$ cat src/rtl/vram_arbiter_pkg.sv
// Shared geometry, widths and encodings for the frame-buffer arbiter.
package vram_arbiter_pkg;

    localparam int unsigned FB_W     = 160;
    localparam int unsigned FB_H     = 120;
    localparam int unsigned SHIFT    = 2;
    localparam int unsigned ADDR_W   = 15;
    localparam int unsigned DATA_W   = 12;
    localparam int unsigned PIX_W    = 10;
    localparam int unsigned FB_WORDS = FB_W * FB_H;

    // FB_W = 2**7 + 2**5, so a row offset is two shifts and an add
    localparam int unsigned FB_W_SH_HI = 7;
    localparam int unsigned FB_W_SH_LO = 5;

    typedef enum logic [1:0] {
        SLOT_FETCH   = 2'd0,
        SLOT_CAPTURE = 2'd1,
        SLOT_SPARE   = 2'd2,
        SLOT_LAST    = 2'd3
    } slot_e;

    typedef enum logic {
        W_IDLE = 1'b0,
        W_ACK  = 1'b1
    } wr_state_e;

endpackage

$ cat src/rtl/vram_arbiter_if.sv
// Pixel-writer request/acknowledge channel into the frame-buffer arbiter.
interface vram_arbiter_if;
    import vram_arbiter_pkg::*;

    logic              req;
    logic [ADDR_W-1:0] addr;
    logic [DATA_W-1:0] data;
    logic              ack_c;
    logic              err;

    modport master (output req, addr, data, input  ack_c, err);
    modport slave  (input  req, addr, data, output ack_c, err);

endinterface

$ cat src/rtl/vram_addr_gen.sv
// Maps a 640x480 display coordinate onto the 160x120 frame-buffer word address.
module vram_addr_gen
    import vram_arbiter_pkg::*;
(
    input  logic [PIX_W-1:0]  pixel_x_i,
    input  logic [PIX_W-1:0]  pixel_y_i,
    output logic [ADDR_W-1:0] fb_addr_c_o
);

    logic [ADDR_W-1:0] fx;
    logic [ADDR_W-1:0] fy;

    assign fx = ADDR_W'(pixel_x_i >> SHIFT);
    assign fy = ADDR_W'(pixel_y_i >> SHIFT);

    assign fb_addr_c_o = (fy << FB_W_SH_HI) + (fy << FB_W_SH_LO) + fx;

endmodule

$ cat src/rtl/vram_arbiter.sv
// Time-slices a single-port frame-buffer RAM between display scan-out (slot 0)
// and one pixel writer, and drives the registered rgb/sync outputs.
module vram_arbiter
    import vram_arbiter_pkg::*;
(
    input  logic              clk,
    input  logic              rst,
    input  logic              p_tick_i,
    input  logic              video_on_i,
    input  logic [PIX_W-1:0]  pixel_x_i,
    input  logic [PIX_W-1:0]  pixel_y_i,
    input  logic              hsync_i,
    input  logic              vsync_i,
    vram_arbiter_if.slave     wr,
    output logic              mem_en_c_o,
    output logic              mem_we_c_o,
    output logic [ADDR_W-1:0] mem_addr_c_o,
    output logic [DATA_W-1:0] mem_wdata_c_o,
    input  logic [DATA_W-1:0] mem_rdata_i,
    output logic              hsync_o,
    output logic              vsync_o,
    output logic [DATA_W-1:0] rgb_o
);

    slot_e             slot_q, slot_d;
    wr_state_e         wr_state_q, wr_state_d;
    logic              wr_err_q, wr_err_d;
    logic [ADDR_W-1:0] addr_q;
    logic [DATA_W-1:0] wdata_q;
    logic [DATA_W-1:0] pix_buf_q;
    logic [DATA_W-1:0] rgb_q;
    logic              video_on_q;
    logic              hsync_q;
    logic              vsync_q;
    logic [ADDR_W-1:0] fb_addr;
    logic              fetch;
    logic              in_range;
    logic              ack_c;

    vram_addr_gen u_addr_gen (
        .pixel_x_i   (pixel_x_i),
        .pixel_y_i   (pixel_y_i),
        .fb_addr_c_o (fb_addr)
    );

    assign fetch    = (slot_q == SLOT_FETCH) && video_on_i;
    assign in_range = wr.addr < ADDR_W'(FB_WORDS);

    // Slot counter restarts on p_tick and parks in the last slot if ticks stop.
    always_comb begin
        slot_d = slot_q;
        if (p_tick_i) begin
            slot_d = SLOT_FETCH;
        end else if (slot_q != SLOT_LAST) begin
            slot_d = slot_e'(slot_q + 2'd1);
        end
    end

    // Writer FSM and RAM port mux; address/data hold their last value when idle.
    always_comb begin
        wr_state_d    = wr_state_q;
        wr_err_d      = wr_err_q;
        ack_c         = 1'b0;
        mem_en_c_o    = 1'b0;
        mem_we_c_o    = 1'b0;
        mem_addr_c_o  = addr_q;
        mem_wdata_c_o = wdata_q;

        if (fetch) begin
            mem_en_c_o   = 1'b1;
            mem_addr_c_o = fb_addr;
        end

        case (wr_state_q)
            W_IDLE: begin
                if (wr.req && !fetch) begin
                    ack_c      = 1'b1;
                    wr_state_d = W_ACK;
                    if (in_range) begin
                        mem_en_c_o    = 1'b1;
                        mem_we_c_o    = 1'b1;
                        mem_addr_c_o  = wr.addr;
                        mem_wdata_c_o = wr.data;
                    end else begin
                        wr_err_d = 1'b1;
                    end
                end
            end
            W_ACK:   wr_state_d = W_IDLE;
            default: wr_state_d = W_IDLE;
        endcase

        if (rst) begin
            ack_c         = 1'b0;
            mem_en_c_o    = 1'b0;
            mem_we_c_o    = 1'b0;
            mem_addr_c_o  = '0;
            mem_wdata_c_o = '0;
        end
    end

    always_ff @(posedge clk) begin
        if (rst) begin
            slot_q     <= SLOT_LAST;
            wr_state_q <= W_IDLE;
            wr_err_q   <= 1'b0;
            addr_q     <= '0;
            wdata_q    <= '0;
            pix_buf_q  <= '0;
            video_on_q <= 1'b0;
            rgb_q      <= '0;
            hsync_q    <= 1'b0;
            vsync_q    <= 1'b0;
        end else begin
            slot_q     <= slot_d;
            wr_state_q <= wr_state_d;
            wr_err_q   <= wr_err_d;
            addr_q     <= mem_addr_c_o;
            wdata_q    <= mem_wdata_c_o;
            if (slot_q == SLOT_CAPTURE) begin
                pix_buf_q <= mem_rdata_i;
            end
            if (slot_q == SLOT_FETCH) begin
                video_on_q <= video_on_i;
            end
            if (p_tick_i) begin
                rgb_q   <= video_on_q ? pix_buf_q : '0;
                hsync_q <= hsync_i;
                vsync_q <= vsync_i;
            end
        end
    end

    assign wr.ack_c = ack_c;
    assign wr.err   = wr_err_q;
    assign hsync_o  = hsync_q;
    assign vsync_o  = vsync_q;
    assign rgb_o    = rgb_q;

endmodule
$ cat src/flat_wrapper.sv
// flat-port wrapper written by rule: the top's interface ports become plain ports
module vram_arbiter_flat import vram_arbiter_pkg::*;
  (clk, rst, p_tick_i, video_on_i, pixel_x_i, pixel_y_i, hsync_i, vsync_i, mem_en_c_o, mem_we_c_o, mem_addr_c_o, mem_wdata_c_o, mem_rdata_i, hsync_o, vsync_o, rgb_o, wr_req, wr_addr, wr_data, wr_ack_c, wr_err);
  vram_arbiter_if wr_i ();
  input  logic clk;
  input  logic rst;
  input  logic p_tick_i;
  input  logic video_on_i;
  input  logic [PIX_W-1:0] pixel_x_i;
  input  logic [PIX_W-1:0] pixel_y_i;
  input  logic hsync_i;
  input  logic vsync_i;
  output logic mem_en_c_o;
  output logic mem_we_c_o;
  output logic [ADDR_W-1:0] mem_addr_c_o;
  output logic [DATA_W-1:0] mem_wdata_c_o;
  input  logic [DATA_W-1:0] mem_rdata_i;
  output logic hsync_o;
  output logic vsync_o;
  output logic [DATA_W-1:0] rgb_o;
  input wire logic [$bits(wr_i.req)-1:0] wr_req;
  input wire logic [$bits(wr_i.addr)-1:0] wr_addr;
  input wire logic [$bits(wr_i.data)-1:0] wr_data;
  output wire logic [$bits(wr_i.ack_c)-1:0] wr_ack_c;
  output wire logic [$bits(wr_i.err)-1:0] wr_err;
  assign wr_i.req = wr_req;
  assign wr_i.addr = wr_addr;
  assign wr_i.data = wr_data;
  assign wr_ack_c = wr_i.ack_c;
  assign wr_err = wr_i.err;
  vram_arbiter u_core (.clk(clk), .rst(rst), .p_tick_i(p_tick_i), .video_on_i(video_on_i), .pixel_x_i(pixel_x_i), .pixel_y_i(pixel_y_i), .hsync_i(hsync_i), .vsync_i(vsync_i), .wr(wr_i), .mem_en_c_o(mem_en_c_o), .mem_we_c_o(mem_we_c_o), .mem_addr_c_o(mem_addr_c_o), .mem_wdata_c_o(mem_wdata_c_o), .mem_rdata_i(mem_rdata_i), .hsync_o(hsync_o), .vsync_o(vsync_o), .rgb_o(rgb_o));
endmodule
$ cat config.mk
export PLATFORM = ihp-sg13g2
export DESIGN_NAME = vram_arbiter_flat
export DESIGN_NICKNAME = d
export VERILOG_FILES = /design/src/rtl/vram_arbiter_pkg.sv /design/src/rtl/vram_arbiter_if.sv /design/src/rtl/vram_addr_gen.sv /design/src/rtl/vram_arbiter.sv /design/src/flat_wrapper.sv
export SDC_FILE = /design/constraint.sdc
export NUM_CORES = 1
export LEC_CHECK = 0
export BUFFER_PORTS_ARGS = -buffer_cell sg13g2_buf_4
export CAP_MARGIN = 10
export CELL_PAD_IN_SITES_DETAIL_PLACEMENT = 0
export CELL_PAD_IN_SITES_GLOBAL_PLACEMENT = 2
export CORE_UTILIZATION = 37
export DETAILED_ROUTE_END_ITERATION = 12
export PLACE_DENSITY = 0.95
export SYNTH_ARGS = -nofsm -noshare
export SYNTH_HDL_FRONTEND = slang
export SYNTH_HIERARCHICAL = 1
export SYNTH_SLANG_ARGS = --single-unit
$ cat constraint.sdc
create_clock -name clk -period 4.1 [get_ports clk]
set_input_delay 0.82 -clock clk [delete_from_list [all_inputs] [get_ports clk]]
set_output_delay 0.82 -clock clk [all_outputs]
set_load 0.03 [all_outputs]
$ cat ihp-sg13g2_excerpts/config.mk
# From ihp-sg13g2/config.mk (excerpt)
# A value set with ?= is a default, which the design's own settings replace.
export DONT_USE_CELLS += \
sg13g2_lgcp_1 \
sg13g2_sighold \
sg13g2_slgcp_1 \
sg13g2_dfrbp_2
export CORE_MARGIN ?= 17.5
export PLACE_DENSITY ?= 0.65
export MIN_ROUTING_LAYER    ?= Metal2
export MAX_ROUTING_LAYER    ?= Metal5
$ cat ihp-sg13g2_excerpts/tech.lef
# From ihp-sg13g2/lef/sg13g2_tech.lef (excerpt)
LAYER Metal2
  TYPE ROUTING ;
  DIRECTION VERTICAL ;
  PITCH 0.48 ;
  WIDTH 0.20 ;
END Metal2
LAYER Metal3
  TYPE ROUTING ;
  DIRECTION HORIZONTAL ;
  PITCH 0.42 ;
  WIDTH 0.20 ;
END Metal3
LAYER Metal4
  TYPE ROUTING ;
  DIRECTION VERTICAL ;
  PITCH 0.48 ;
  WIDTH 0.20 ;
END Metal4
LAYER Metal5
  TYPE ROUTING ;
  DIRECTION HORIZONTAL ;
  PITCH 0.42 ;
  WIDTH 0.20 ;
END Metal5
# From ihp-sg13g2/lef/sg13g2_stdcell.lef (excerpt)
SITE CoreSite
  CLASS CORE ;
  SIZE 0.48 BY 3.78 ;
END CoreSite
$ cat ihp-sg13g2_excerpts/setRC.tcl
# From ihp-sg13g2/setRC.tcl (excerpt)
# kohm/um and pF/um, for estimates until the routed wires are extracted.
set_layer_rc -layer Metal2 -resistance 2.53519E-03 -capacitance 1.69121E-04
set_layer_rc -layer Metal3 -resistance 1.54329E-03 -capacitance 1.82832E-04
set_layer_rc -layer Metal4 -resistance 6.31424E-04 -capacitance 1.66454E-04
set_layer_rc -layer Metal5 -resistance 6.84051E-04 -capacitance 8.57431E-05
set_wire_rc -signal -resistance 2.07259E-03 -capacitance 1.73072E-04
set_wire_rc -clock -resistance 2.48603E-03 -capacitance 1.44812E-04
$ cat ihp-sg13g2_excerpts/cells.lib
/* An excerpt, not the whole library; the values are those that the flow read. Cells: for some kinds
   of gate, the type with the most total area after synthesis of run 1. It also covers part of the
   worst setup path after synthesis of run 1. Some of that path's arcs have their delay table, in
   full. Where several tables fit an arc's edges, the slowest sets its delay; tables that set no
   delay on this path are left out. Further tables are examples, with their first few index points
   only. Everything else is left out. */
/* ihp-sg13g2/lib/sg13g2_stdcell_typ_1p20V_25C.lib */
library (sg13g2_stdcell_typ_1p20V_25C) {
  delay_model : table_lookup;
  capacitive_load_unit (1,pf);
  leakage_power_unit : "1pW";
  time_unit : "1ns";
  voltage_unit : "1V";
  input_threshold_pct_fall : 50;
  input_threshold_pct_rise : 50;
  nom_temperature : 25;
  nom_voltage : 1.2;
  output_threshold_pct_fall : 50;
  output_threshold_pct_rise : 50;
  slew_lower_threshold_pct_fall : 20;
  slew_lower_threshold_pct_rise : 20;
  slew_upper_threshold_pct_fall : 80;
  slew_upper_threshold_pct_rise : 80;
  operating_conditions (sg13g2_stdcell_typ_1p20V_25C) {
    process : 1;
    temperature : 25;
    voltage : 1.2;
  }
  power_lut_template (POWER_7x7ds1) {
    variable_1 : input_transition_time;
    variable_2 : total_output_net_capacitance;
  }
  lu_table_template (TIMING_DELAY_7x7ds1) {
    variable_1 : input_net_transition;
    variable_2 : total_output_net_capacitance;
  }
  power_lut_template (passive_POWER_7x1ds1) {
    variable_1 : input_transition_time;
  }
  cell (sg13g2_a21oi_1) {
    area : 9.072;
    cell_leakage_power : 114.477;
    pin (Y) {
      direction : "output";
      function : "!((A1*A2)+B1)";
    }
    pin (A1) {
      direction : "input";
      capacitance : 0.00301392;
    }
    pin (A2) {
      direction : "input";
      capacitance : 0.00304949;
    }
    pin (B1) {
      direction : "input";
      capacitance : 0.00287829;
    }
  }
  cell (sg13g2_a22oi_1) {
    area : 10.8486;
    pin (Y) {
      direction : "output";
      function : "!((A1*A2)+(B1*B2))";
      timing () {
        related_pin : "A1";
        timing_sense : negative_unate;
        timing_type : combinational;
        when : "(A2 * B1)";
        cell_rise (TIMING_DELAY_7x7ds1) {
          index_1 ("0.0186, 0.0966, 0.174, 0.3294, 0.6408, 1.263, 2.5074");
          index_2 ("0.001, 0.0234, 0.039, 0.0648, 0.108, 0.18, 0.3");
          values ( \
            "0.0540753, 0.18555, 0.275741, 0.42466, 0.673304, 1.08868, 1.77972", \
            "0.082028, 0.218856, 0.30942, 0.458536, 0.708053, 1.12288, 1.8149", \
            "0.0986505, 0.246579, 0.337953, 0.48735, 0.737021, 1.15301, 1.84438", \
            "0.11957, 0.295256, 0.392474, 0.545019, 0.79541, 1.21098, 1.90293", \
            "0.143134, 0.372397, 0.485575, 0.65223, 0.911946, 1.33081, 2.02332", \
            "0.166266, 0.481339, 0.623826, 0.822824, 1.11447, 1.55669, 2.25885", \
            "0.194289, 0.6241, 0.817698, 1.07641, 1.43095, 1.94219, 2.70033" \
          );
        }
      }
    }
    pin (A1) {
      direction : "input";
      capacitance : 0.00310361;
    }
    pin (A2) {
      direction : "input";
      capacitance : 0.00309569;
    }
    pin (B1) {
      direction : "input";
      capacitance : 0.00303787;
    }
    pin (B2) {
      direction : "input";
      capacitance : 0.00301539;
    }
  }
  cell (sg13g2_dfrbpq_1) {
    area : 48.9888;
    cell_leakage_power : 510.516;
    pin (Q) {
      direction : "output";
      function : "IQ";
    }
    pin (CLK) {
      direction : "input";
      capacitance : 0.00276968;
      internal_power () {
        rise_power (passive_POWER_7x1ds1) {
          index_1 ("0.0186, 0.0966");
          values ( \
            "0.0110468, 0.0106605" \
          );
        }
      }
    }
    pin (D) {
      direction : "input";
      capacitance : 0.00141962;
    }
    pin (RESET_B) {
      direction : "input";
      capacitance : 0.00508666;
    }
    ff (IQ,IQN) {
      clear : "RESET_B'";
      clocked_on : "CLK";
      next_state : "D";
    }
  }
  cell (sg13g2_mux2_1) {
    area : 18.144;
    cell_leakage_power : 246.339;
    pin (X) {
      direction : "output";
      function : "(!S*A0)+(S*A1)";
      internal_power () {
        related_pin : "S";
        rise_power (POWER_7x7ds1) {
          index_1 ("0.0186, 0.0966");
          index_2 ("0.001, 0.0234");
          values ( \
            "0.00907677, 0.00945737", \
            "0.00898543, 0.00934673" \
          );
        }
      }
    }
    pin (A0) {
      direction : "input";
      capacitance : 0.00278055;
    }
    pin (A1) {
      direction : "input";
      capacitance : 0.00288461;
    }
    pin (S) {
      direction : "input";
      capacitance : 0.00505031;
    }
  }
  cell (sg13g2_nand3b_1) {
    area : 12.7008;
    pin (Y) {
      direction : "output";
      function : "!(!A_N*B*C)";
      timing () {
        related_pin : "A_N";
        timing_sense : positive_unate;
        timing_type : combinational;
        cell_rise (TIMING_DELAY_7x7ds1) {
          index_1 ("0.0186, 0.0966, 0.174, 0.3294, 0.6408, 1.263, 2.5074");
          index_2 ("0.001, 0.0234, 0.039, 0.0648, 0.108, 0.18, 0.3");
          values ( \
            "0.0549079, 0.1195, 0.162832, 0.234508, 0.354152, 0.553448, 0.885461", \
            "0.088347, 0.153572, 0.19705, 0.268636, 0.388261, 0.587871, 0.919588", \
            "0.109583, 0.17525, 0.218786, 0.290191, 0.409819, 0.609231, 0.94149", \
            "0.139806, 0.207043, 0.25019, 0.321721, 0.441278, 0.640783, 0.972894", \
            "0.180736, 0.252942, 0.295869, 0.367354, 0.48638, 0.685741, 1.01781", \
            "0.236668, 0.320865, 0.363197, 0.434253, 0.55363, 0.751948, 1.08296", \
            "0.308638, 0.411987, 0.459141, 0.530151, 0.649159, 0.848522, 1.18019" \
          );
        }
      }
    }
    pin (A_N) {
      direction : "input";
      capacitance : 0.00222256;
    }
    pin (B) {
      direction : "input";
      capacitance : 0.00297309;
    }
    pin (C) {
      direction : "input";
      capacitance : 0.00298984;
    }
  }
  cell (sg13g2_nor2b_1) {
    area : 9.072;
    cell_leakage_power : 130.258;
    pin (Y) {
      direction : "output";
      function : "!(A+!B_N)";
    }
    pin (A) {
      direction : "input";
      capacitance : 0.00292348;
    }
    pin (B_N) {
      direction : "input";
      capacitance : 0.00226593;
    }
  }
  cell (sg13g2_nor4_1) {
    area : 10.8864;
    pin (Y) {
      direction : "output";
      function : "!(A+B+C+D)";
      timing () {
        related_pin : "C";
        timing_sense : negative_unate;
        timing_type : combinational;
        cell_fall (TIMING_DELAY_7x7ds1) {
          index_1 ("0.0186, 0.0966, 0.174, 0.3294, 0.6408, 1.263, 2.5074");
          index_2 ("0.001, 0.0234, 0.039, 0.0648, 0.108, 0.18, 0.3");
          values ( \
            "0.0292068, 0.0805655, 0.115359, 0.17273, 0.268886, 0.428424, 0.694622", \
            "0.0591846, 0.127837, 0.164971, 0.223182, 0.3191, 0.478807, 0.744991", \
            "0.0762581, 0.164032, 0.206986, 0.269991, 0.36816, 0.527997, 0.794021", \
            "0.0988753, 0.218884, 0.273313, 0.348912, 0.458717, 0.624486, 0.89124", \
            "0.128001, 0.298578, 0.372956, 0.472194, 0.608739, 0.800557, 1.08461", \
            "0.161195, 0.408584, 0.514906, 0.65203, 0.836714, 1.08117, 1.4199", \
            "0.192162, 0.544527, 0.702036, 0.90352, 1.15986, 1.49871, 1.94061" \
          );
        }
      }
    }
    pin (A) {
      direction : "input";
      capacitance : 0.00298675;
    }
    pin (B) {
      direction : "input";
      capacitance : 0.003003;
    }
    pin (C) {
      direction : "input";
      capacitance : 0.00297233;
    }
    pin (D) {
      direction : "input";
      capacitance : 0.00283259;
    }
  }
}
Use of the excerpt's cells after synthesis of run 1
{"lib_cell": "dfrbpq_1", "count": 58, "area_um2": 2841.4}
{"lib_cell": "mux2_1", "count": 50, "area_um2": 907.2}
{"lib_cell": "a21oi_1", "count": 51, "area_um2": 462.7}
{"lib_cell": "nor2b_1", "count": 38, "area_um2": 344.7}
{"lib_cell": "nand3b_1", "count": 3, "area_um2": 38.1}
{"lib_cell": "a22oi_1", "count": 2, "area_um2": 21.7}
{"lib_cell": "nor4_1", "count": 1, "area_um2": 10.9}
{"lib_cell": "other types (27)", "count": 234, "area_um2": 2340.6}
{"lib_cell": "all cells", "count": 437, "area_um2": 6967.2}

Cell delays on the worst setup path before layout of run 1
Ideal clock, no wire load.
{"block": "synth_path_start", "path_kind": "in2out", "input_arrival_ns": 0.8200}
{"lib_cell": "xnor2_1", "arc": "A -> Y", "edge_in_out": "fall -> rise", "input_slew_ns": 0.0000, "fanout": 4, "output_load_pF": 0.0147, "cell_delay_ns": 0.1278, "out_arrival_ns": 0.9478}
{"lib_cell": "and4_2", "arc": "D -> X", "edge_in_out": "rise -> rise", "input_slew_ns": 0.1486, "fanout": 4, "output_load_pF": 0.0146, "cell_delay_ns": 0.2409, "out_arrival_ns": 1.1888}
{"lib_cell": "nor4_1", "arc": "C -> Y", "edge_in_out": "rise -> fall", "input_slew_ns": 0.0652, "fanout": 1, "output_load_pF": 0.0057, "cell_delay_ns": 0.0602, "out_arrival_ns": 1.2489}
{"lib_cell": "nor4_2", "arc": "B -> Y", "edge_in_out": "fall -> rise", "input_slew_ns": 0.0482, "fanout": 10, "output_load_pF": 0.0331, "cell_delay_ns": 0.3088, "out_arrival_ns": 1.5578}
{"lib_cell": "o21ai_1", "arc": "B1 -> Y", "edge_in_out": "rise -> fall", "input_slew_ns": 0.3336, "fanout": 7, "output_load_pF": 0.0202, "cell_delay_ns": 0.2270, "out_arrival_ns": 1.7848}
{"lib_cell": "a22oi_1", "arc": "A1 -> Y", "edge_in_out": "fall -> rise", "input_slew_ns": 0.1826, "fanout": 1, "output_load_pF": 0.0022, "cell_delay_ns": 0.1082, "out_arrival_ns": 1.8930}
{"lib_cell": "nand3b_1", "arc": "A_N -> Y", "edge_in_out": "rise -> rise", "input_slew_ns": 0.0658, "fanout": 1, "output_load_pF": 0.0051, "cell_delay_ns": 0.0871, "out_arrival_ns": 1.9800}
{"lib_cell": "xnor2_1", "arc": "B -> Y", "edge_in_out": "rise -> rise", "input_slew_ns": 0.0562, "fanout": 1, "output_load_pF": 0.0031, "cell_delay_ns": 0.0900, "out_arrival_ns": 2.0701}
{"lib_cell": "nand3_1", "arc": "B -> Y", "edge_in_out": "rise -> fall", "input_slew_ns": 0.0646, "fanout": 1, "output_load_pF": 0.0027, "cell_delay_ns": 0.0794, "out_arrival_ns": 2.1495}
{"lib_cell": "a21o_1", "arc": "A1 -> X", "edge_in_out": "fall -> fall", "input_slew_ns": 0.0662, "fanout": 2, "output_load_pF": 0.0063, "cell_delay_ns": 0.1255, "out_arrival_ns": 2.2749}
{"lib_cell": "o21ai_1", "arc": "A2 -> Y", "edge_in_out": "fall -> rise", "input_slew_ns": 0.0380, "fanout": 1, "output_load_pF": 0.0300, "cell_delay_ns": 0.2707, "out_arrival_ns": 2.5456}
{"block": "synth_capture", "arrival_time_ns": 2.5456, "required_ns": 3.2800, "path_slack_ns": 0.7344}

==> results of run 1 <==
==> area by class of cell <==
class / instances / share of cell area
timing repair buffer: 151 / 0.2035
clock buffer: 17 / 0.04267
sequential: 58 / 0.3094
inverter: 10 / 0.005927
tie: 58 / 0.04583
multi-input combinational: 331 / 0.3892
clock inverter: 6 / 0.003556
==> cells by family (layout without fill, tap and decap cells) <==
logic type      count (synthesis)  after routing  share of synthesized area
simple gates                  174            174                     0.2237
compound gates                 91             91                     0.1258
flops                          58             58                     0.4078
mux                            50             50                     0.1302
buf+inv                        47            184                    0.07813
xor+xnor                       16             16                    0.03333
other cells                     1             58                   0.001042
==> layout by cell type, fill, tap and decap left out <==
master and n:
nor4_2 2, nand3_1 34, xor2_1 3, nor2b_1 38
tiehi 58, o21ai_1 28, nor2_2 2, nand3b_1 3
inv_1 16, nor2_1 11, buf_2 2, or2_1 4
buf_8 16, and4_1 1, mux2_1 50, buf_1 43
and2_1 4, nor3_1 5, nand4_1 4, nor4_1 1
xnor2_1 13, or4_1 1, nand2_1 43, buf_4 107
a21oi_1 51, and4_2 1, and3_1 2, nand2b_1 17
dfrbpq_1 58, a21o_1 4, a22oi_1 2, a221oi_1 6
or3_1 1
==> power groups by stage <==
stage / clock (mW) / sequential, mW / combinational (mW)
global placement: 0 / 0.808 / 0.220
global route: 0.503 / 0.802 / 0.245
floorplan: 0 / 0.809 / 0.152
finish: 0.464 / 0.801 / 0.223
CTS: 0.479 / 0.801 / 0.225
detailed placement: 0 / 0.809 / 0.224
==> stage by stage <==
stage,hold slack [ns],setup slack (ns)
global route,0.3188,0.2369
detailed placement,0.2917,0.4483
global placement,0.2865,0.4942
floorplan,0.2777,0.7344
finish,0.2952,0.4581
CTS,0.2981,0.4452
==> worst max-delay path, delay by kind of cell <==
family | cells | cell delay (ns)
simple gates | 5 | 0.82
buf+inv | 3 | 0.39
compound gates | 3 | 0.38
xor+xnor | 2 | 0.29
mux | 1 | 0.14
==> how the worst max path moves through the flow <==
| stage | endpoint | from | cells after the start |
|---|---|---|---|
| CTS | mem_addr_c_o[11] | pixel_y_i[4] | 14 |
| floorplan | mem_addr_c_o[12] | pixel_y_i[4] | 11 |
| global route | mem_addr_c_o[11] | pixel_y_i[4] | 15 |
| detailed placement | mem_addr_c_o[11] | pixel_y_i[4] | 14 |
| global placement | mem_addr_c_o[12] | pixel_y_i[4] | 14 |
| finish | mem_addr_c_o[11] | pixel_y_i[4] | 14 |
==> sequential cells by signal, summed over array words and instances (netlist names) <==
signal             cells
u_core/video_on_q      1
u_core/rgb_o          12
u_core/wr.err          1
u_core/pix_buf_q      12
u_core/wdata_q        12
u_core/addr_q         15
u_core/wr_state_q      1
u_core/slot_q          2
u_core/hsync_o         1
u_core/vsync_o         1
==> routing by layer <==
layer   part of all wire  global-route usage  vias up
Metal1                 -                   -     1877
Metal5                 0                   0        -
Metal3              0.42              0.1008       45
Metal2              0.56              0.1787     1454
Metal4             0.016                   0        0
==> impl_metrics.tcl, run 1 <==
set metrics [dict create \
    cp_max_fo 7 \
    vias_per_cell 5.350 \
    period_share 0.8883 \
    antenna_found_initial 0 \
    hp-class "flip-flop to flip-flop" \
    p_per_area_mw_per_mm2 162.1 \
    p_comb_frac 0.150 \
    wl_per_cell_um 22.75 \
    grt_pass1_wl_um 22980 \
    critPathMaxStageDelay_ns 0.26 \
    globalRouteOverflowTotal 0 \
    end_kind "output pin" \
    grt_use_total 0.06781 \
    wl_metal4_um 231 \
    seq_area_mm2 0.002841 \
    placed_cell_area_mm2 0.008760 \
    r2r-end "u_core/wdata_q[3]$_SDFF_PP0_" \
    grt_pass1_vias 3609 \
    critPathLaunchType "input port" \
    synth_area_leaders "dfrbpq_1 41%, mux2_1 13%, a21oi_1 6.6%" \
    drtIter0Drc 108 \
    synth_common_cells "58 x dfrbpq_1, 51 x a21oi_1, 50 x mux2_1" \
    peakVddDrop_uv 11850 \
    clock-skew-final_ns 0.003816 \
    portBuffers 106 \
    hold_end "u_core/wr.err$_SDFFE_PP0P_" \
    syn_avg_cell_area_um2 15.94 \
    crit_type "input port to output pin" \
    ys_types 34 \
    maxClockFrequency_mhz 274.6 \
    drcViolationCount 0 \
    hold_depth 2 \
    rsz0062_at_grt "no" \
    relSlewSlack 0.7819 \
    power.share.clock 0.312 \
    cts_sinks 58 \
    drt_first_pass_iters 4 \
    die_y_um 172.2 \
    switching_share 0.1896 \
    nFillCells 1078 \
    tap_cells 0 \
    maxCapViolCount 0 \
    dieArea_mm2 0.02966 \
    clk_pin_slew_worst_paths_ns 0.03 \
    p_leak_nw 609.5 \
    fin_tns_setup_ns 0 \
    ys_seq_elements 58 \
    synth_cells 437 \
    drive_above_1_share 0.2060 \
    p_total_mw 1.489 \
    utilization 0.5075 \
    synth_top_area_share 0.4078 \
    min_from "u_core/wr.err$_SDFFE_PP0P_" \
    hold_buffers 0 \
    status "finished with violations" \
    cts_tree "done" \
    area_growth_pct 31.82 \
    fin_cells 631 \
    initial_core_util 0.3850 \
    synth_seq_area_share 0.4078 \
    via_count 3376 \
    routed-wl-metal3_um 6042 \
    hold_viol 0 \
    min_period_ns 3.642 \
    grt_start_max_net_pins 17 \
    seqPwrFrac 0.538 \
    die_x_um 172.2 \
    p_sw_uw 282.2 \
    synth_most_common_cell "dfrbpq_1" \
    place_inst 608 \
    core_mm2 0.01810 \
    yosysTopAreaCell "dfrbpq_1" \
    critPathSlowestCell "and4_2" \
    cp_cell_sequence "buf_4 > xnor2_1 > and4_2 > nor4_2 > nor4_2 > buf_1 > a21oi_1 > or3_1 > a221oi_1 > xnor2_1 > nand3_1 > a21oi_1 > mux2_1 > buf_4" \
    drv_fanout 1 \
    ioPinCount 111 \
    violations "fanout limit" \
    antennaDiodeCount 0 \
    design_area_mm2 0.009184 \
    crit_arrival_ns 2.82 \
    ys.flop_type "dfrbpq_1" \
    rrSetupSlack_ns 2.47 \
    critPathRequiredTime_ns 3.28 \
    slew_viol_final 0 \
    internal_power_mw 1.206 \
    insertion_delay_ns 0.33 \
    cts_htree_levels 4 \
    routed_wirelength_um 14350 \
    worst_slew_pin_slew_ns 0.5468 \
    antenna_left 0 \
    cts_root_buf "buf_4" \
    yosys_warnings 5 \
    setup_violations 0 \
    post-cts-setup-buffers 0 \
    worst-r2r-cell-count 6 \
    r2r-start "u_core/slot_q[1]$_SDFFE_PP1P_" \
    clock_path_buffers 2 \
    numCtsBuffers 17 \
    syn_area_mm2 0.006967 \
    dp_hpwl_um 11740 \
    finalNetCount 693 \
    wl_metal2_um 8080 \
    multi_input_area_mm2 0.003574 \
    cts_resized 0 \
    gp_congestion 0.5132 \
    rows 35 \
]
(Power assumes the default switching activity.)
==> inputs of run 2 (changes only) <==
GPL_TIMING_DRIVEN = 0   (was not set)
PLACE_DENSITY = 0.86   (was 0.95)
RECOVER_POWER = 100   (was not set)
==> run 2 against run 1 <==
The run still ends with fanout limit unresolved; sequential cell count stayed put; critical path depth is 2 higher; non-clock buffer count is 18 higher; hold slack worse by 0.0037 ns; wire length is 11% higher; clock power is 0.9% higher; utilization is 0.97 points lower; global-route usage is 0.68 points higher; register-to-register slack worse by 0.22 ns; critical path type unchanged; critical endpoint unchanged; largest cell class unchanged.
==> impl_metrics.tcl, run 2 (same netlist as run 1, synthesis figures left out) <==
set metrics [dict create \
    status "finished with violations" \
    violations "fanout limit" \
    gp_congestion 0.5470 \
    setup_violations 0 \
    drcViolationCount 0 \
    grt_start_max_net_pins 17 \
    critPathLaunchType "input port" \
    wl_per_cell_um 24.56 \
    maxClockFrequency_mhz 261.4 \
    rows 35 \
    nFillCells 1117 \
    layout_common_cells "103 x buf_1, 58 x buf_4, 58 x dfrbpq_1, 58 x tiehi, 51 x a21oi_1" \
    ioPinCount 111 \
    tap_cells 0 \
    worst_slew_pin_slew_ns 0.2969 \
    rsz0062_at_grt "no" \
    cp_max_fo 8 \
    portBuffers 98 \
    grt_pass1_wl_um 24750 \
    area_growth_pct 29.30 \
    end_kind "output pin" \
    die_x_um 172.2 \
    finalNetCount 711 \
    crit_type "input port to output pin" \
    cts_sinks 58 \
    fin_tns_setup_ns 0 \
    dp_hpwl_um 13190 \
    globalRouteOverflowTotal 0 \
    top_register "u_core/addr_q" \
    largest_reg_flops 15 \
    vias_per_cell 5.453 \
    min_period_ns 3.825 \
    antenna_found_initial 0 \
    critPathRequiredTime_ns 3.28 \
    antennaDiodeCount 0 \
    numCtsBuffers 17 \
    initial_core_util 0.3850 \
    clock-skew-final_ns 0.003653 \
    antenna_left 0 \
    final_common_cell "buf_1" \
    grt_pass1_vias 3819 \
    period_share 0.9329 \
    hp-class "flip-flop to flip-flop" \
    placed_cell_area_mm2 0.009036 \
    drt_first_pass_iters 4 \
    peakVddDrop_uv 2716 \
    drive_above_1_share 0.1279 \
    cts_tree "done" \
    slew_viol_final 0 \
    maxCapViolCount 0 \
    via_count 3539 \
    hold_viol 0 \
    routed_wirelength_um 15940 \
    dieArea_mm2 0.02966 \
    core_mm2 0.01810 \
    cts_root_buf "buf_4" \
    drv_fanout 1 \
    p_leak_nw 606.8 \
    p_per_area_mw_per_mm2 165.3 \
    drtIter0Drc 131 \
    design_area_mm2 0.009009 \
    cts_htree_levels 4 \
    grt_use_total 0.07456 \
    relSlewSlack 0.8816 \
    clk_pin_slew_worst_paths_ns 0.03 \
    die_y_um 172.2 \
    crit_arrival_ns 3.00 \
    hold_buffers 0 \
    clock_path_buffers 2 \
    insertion_delay_ns 0.33 \
]
==> run 2: worst max-delay path: stages <==
cell	delay, ns
buf_4	0.07
buf_4	0.09
buf_1	0.17
a21o_1	0.18
and2_1	0.14
nor4_2	0.07
nor4_2	0.23
buf_2	0.18
a21oi_1	0.08
or3_1	0.16
a221oi_1	0.17
xnor2_1	0.13
nand3_1	0.10
a21oi_1	0.11
mux2_1	0.14
buf_1	0.15
==> run 2: cell type report <==
class                      count  area, um^2  share of cell area
buffer                        37       326.6             0.03625
clock buffer                  17       391.9             0.04350
clock inverter                 6       32.66            0.003625
inverter                      10       54.43            0.006042
multi-input combinational    331        3574              0.3968
sequential                    58        2841              0.3154
tie                           58       420.9             0.04673
timing repair buffer         132        1366              0.1517
==> run 2: report_power, final <==
part / switching [mW] / total (mW) / internal, mW
Combinational: 0.115 / 0.220 / 0.104
Sequential: 0.00538 / 0.801 / 0.796
Clock: 0.170 / 0.468 / 0.297
==> run 2: worst paths after layout <==
| path | endpoint | slack, ns | start | cells past startpoint |
|---|---|---|---|---|
| max reg2reg | u_core/wdata_q[4]$_SDFF_PP0_ | 2.25 | u_core/slot_q[1]$_SDFFE_PP1P_ | 7 |
| min | u_core/wr.err$_SDFFE_PP0P_ | 0.29 | u_core/wr.err$_SDFFE_PP0P_ | 2 |
| max | mem_addr_c_o[11] | 0.28 | pixel_y_i[4] | 16 |
| min reg2reg | u_core/wr.err$_SDFFE_PP0P_ | 0.29 | u_core/wr.err$_SDFFE_PP0P_ | 2 |
==> run 2: stage by stage <==
step                      utilization  instances  hold WS (ns)  total power, mW  setup slack, ns
after floorplan                     -        494        0.2777           0.9608           0.7344
after global placement         0.4864        592        0.2868            1.041           0.3238
after detailed placement       0.4992        624        0.2893            1.052           0.2188
after CTS                      0.5227        647        0.2994            1.525           0.2183
after global routing           0.4977        649        0.3184            1.551          0.03152
final                          0.4977        649        0.2914            1.489           0.2750
==> run 2: timing repair <==
| action | in CTS | in global routing |
|---|---|---|
| setup buffers | 0 | 2 |
| hold endpoints to repair | 0 | 0 |
| endpoints found under the setup margin | 0 | 1 |
| gates resized for setup | 0 | 1 |
==> run 2: per-layer routing <==
| metal | track usage | vias up | routed length, um |
|---|---|---|---|
| Metal1 | - | 1916 | - |
| Metal5 | 0 | - | 2 |
| Metal2 | 0.1785 | 1556 | 8239 |
| Metal3 | 0.1242 | 65 | 7277 |
| Metal4 | 0.0009202 | 2 | 422 |
==> inputs of run 3 (changes only) <==
ABC_AREA = 1   (was not set)
CORE_UTILIZATION = 34   (was 37)
PLACE_DENSITY = 0.85   (was 0.86)
==> run 3 against run 2 <==
Critical path depth increased by 3; critical path type unchanged; worst setup slack improved by 0.64 ns; sequential cell count unchanged; clock skew about the same; combinational power about the same; the run still ends with fanout limit unresolved; highest routed layer is now Metal4; critical endpoint is now mem_addr_c_o[13].
==> impl_metrics.tcl, run 3 <==
set metrics [dict create \
    routed-wl-metal3_um 5908 \
    post-place-ws_ns 0.9524 \
    fin_tns_setup_ns 0 \
    grt_use_total 0.06967 \
    grt_pass1_vias 3402 \
    clk_pin_slew_worst_paths_ns 0.03 \
    crit_arrival_ns 2.37 \
    relSlewSlack 0.9182 \
    r2r-end "u_core/addr_q[7]$_SDFF_PP0_" \
    clock-skew-final_ns 0.003807 \
    largest_reg_flops 15 \
    cts_tree "done" \
    cp-startpoint "pixel_y_i[2]" \
    worst-r2r-cell-count 8 \
    worstSetupEndpoint "mem_addr_c_o[13]" \
    yosysTopAreaCell "dfrbpq_1" \
    synth_most_common_cell "dfrbpq_1" \
    setup_ws_ns 0.9142 \
    clock_path_buffers 2 \
    grt_pass1_wl_um 22010 \
    grt_start_max_net_pins 17 \
    cts_resized 0 \
    violations "fanout limit" \
    gp_congestion 0.5139 \
    via_count 3151 \
    cp_max_fo 5 \
    wl_metal4_um 186 \
    dieArea_mm2 0.02850 \
    min_period_ns 3.186 \
    p_per_area_mw_per_mm2 183.6 \
    synth_cells 437 \
    status "finished with violations" \
    critPathRequiredTime_ns 3.28 \
    synth_top_area_share 0.4668 \
    maxCapViolCount 0 \
    drv_fanout 1 \
    hold_viol 0 \
    layout_common_cells "88 x buf_1, 59 x nand2_1, 58 x dfrbpq_1, 58 x tiehi, 57 x inv_1" \
    p_leak_nw 623.9 \
    r2r-start "u_core/slot_q[1]$_SDFFE_PP1P_" \
    crit_type "input port to output pin" \
    numCtsBuffers 17 \
    ys_seq_elements 58 \
    cts_sinks 58 \
    drcViolationCount 0 \
    drt_first_pass_iters 4 \
    multi_input_area_mm2 0.002693 \
    portBuffers 101 \
    globalRouteOverflowTotal 0 \
    peakVddDrop_uv 5831 \
    synth_seq_area_share 0.4668 \
    area_growth_pct 34.10 \
    wl_metal2_um 7943 \
    slew_viol_final 0 \
    initial_core_util 0.3448 \
    ys.flop_type "dfrbpq_1" \
    synth_common_cells "58 x dfrbpq_1, 53 x nand2_1, 52 x nor2_1" \
    synth_area_leaders "dfrbpq_1 47%, nor2b_1 6.4%, nand2_1 6.3%" \
    cts_htree_levels 4 \
    ioPinCount 111 \
    final_common_cell "buf_1" \
    yosys_warnings 5 \
    hp-class "flip-flop to flip-flop" \
    dp_hpwl_um 11600 \
    antennaDiodeCount 0 \
    critPathLaunchType "input port" \
    antenna_found_initial 0 \
    die_y_um 168.8 \
    rows 35 \
    nFillCells 1147 \
    insertion_delay_ns 0.33 \
    syn_area_mm2 0.006087 \
    cts_root_buf "buf_4" \
    antenna_left 0 \
    setup_violations 0 \
    ys_types 25 \
    tap_cells 0 \
    hold_buffers 0 \
    finalNetCount 700 \
    drtIter0Drc 76 \
    worst_slew_pin_slew_ns 0.2052 \
    maxClockFrequency_mhz 313.9 \
    die_x_um 168.8 \
    routed_wirelength_um 14040 \
    drive_above_1_share 0.1473 \
    top_register "u_core/addr_q" \
    vias_per_cell 4.939 \
    core_mm2 0.01765 \
    wl_per_cell_um 22.00 \
    end_kind "output pin" \
    syn_avg_cell_area_um2 13.93 \
    rrSetupSlack_ns 2.69 \
    rsz0062_at_grt "no" \
    p_total_mw 1.499 \
    seq_area_mm2 0.002841 \
    post-cts-setup-buffers 0 \
    period_share 0.7770 \
]
## run 3: changes by cell type in the layout (fill, tap and decap cells not counted), sizes merged, moves of 14 or more
cell   before  now
nor2       13   53
buf       181  162
mux2       50    0
inv        16   58
nand2      43   75
a21oi      51   37
## run 3: through the flow
stage                     hold WS, ns    util  std cells  cell area [um^2]
after floorplan                0.2810       -        494              6501
after global placement         0.2931  0.4513        595              7967
after global routing           0.3340  0.4624        638              8163
after detailed placement       0.3065  0.4595        615              8112
final                          0.3114  0.4624        638              8163
after CTS                      0.3161  0.4836        638              8537
## run 3: area by class of cell
cell class	count	share of cell area
inverters	52	0.03490
clock buffers	17	0.04801
tie cells	58	0.05157
flip-flops and latches	58	0.3481
clock inverters	6	0.004001
multi-input cells	300	0.3299
plain buffers	26	0.02712
repair buffers	121	0.1565
## run 3: critical path, stage by stage
cell and delay, ns:
buf_4 0.08, nand2_1 0.10, nand3_1 0.07, nand2_1 0.08, nor2b_1 0.13, nand2_2 0.08, nand2_2 0.05, nand2_2 0.05
nand2_2 0.05, nand2_2 0.05, nand2_2 0.05, nand3_1 0.09, nand2_2 0.06, xor2_1 0.11, nor2b_1 0.11, a21oi_1 0.05
nand2_1 0.06, nor2b_1 0.12, buf_1 0.17
## run 3: cells by family after synthesis
kind of cell | after synthesis | synth area share
xor+xnor | 19 | 0.04531
flops | 58 | 0.4668
compound gates | 72 | 0.1126
simple gates | 209 | 0.2885
buf+inv | 78 | 0.08555
other cells | 1 | 0.001192
## run 3: how the worst min path moves through the flow
stage                     slack (ns)                             start                              to  cells after the start
after global routing            0.33        u_core/wr.err$_SDFFE_PP0P_      u_core/wr.err$_SDFFE_PP0P_                      1
final                           0.31        u_core/wr.err$_SDFFE_PP0P_      u_core/wr.err$_SDFFE_PP0P_                      1
after floorplan                 0.28    u_core/video_on_q$_SDFFE_PP0P_  u_core/video_on_q$_SDFFE_PP0P_                      2
after detailed placement        0.31  u_core/pix_buf_q[0]$_SDFFE_PP0P_    u_core/rgb_o[0]$_SDFFE_PP0P_                      2
after CTS                       0.32    u_core/video_on_q$_SDFFE_PP0P_  u_core/video_on_q$_SDFFE_PP0P_                      2
after global placement          0.29    u_core/video_on_q$_SDFFE_PP0P_  u_core/video_on_q$_SDFFE_PP0P_                      2
## run 3: where the power goes
group | internal [mW] | switching (mW)
registers | 0.805 | 0.00705
logic | 0.0975 | 0.120
clock network | 0.298 | 0.171
total | 1.20 | 0.298
## run 3: layer usage
metal | vias up | track usage | share of wire
Metal5 | - | 0 | 0
Metal4 | 0 | 0 | 0.013
Metal3 | 19 | 0.1057 | 0.42
Metal2 | 1372 | 0.1815 | 0.57
Metal1 | 1760 | - | -
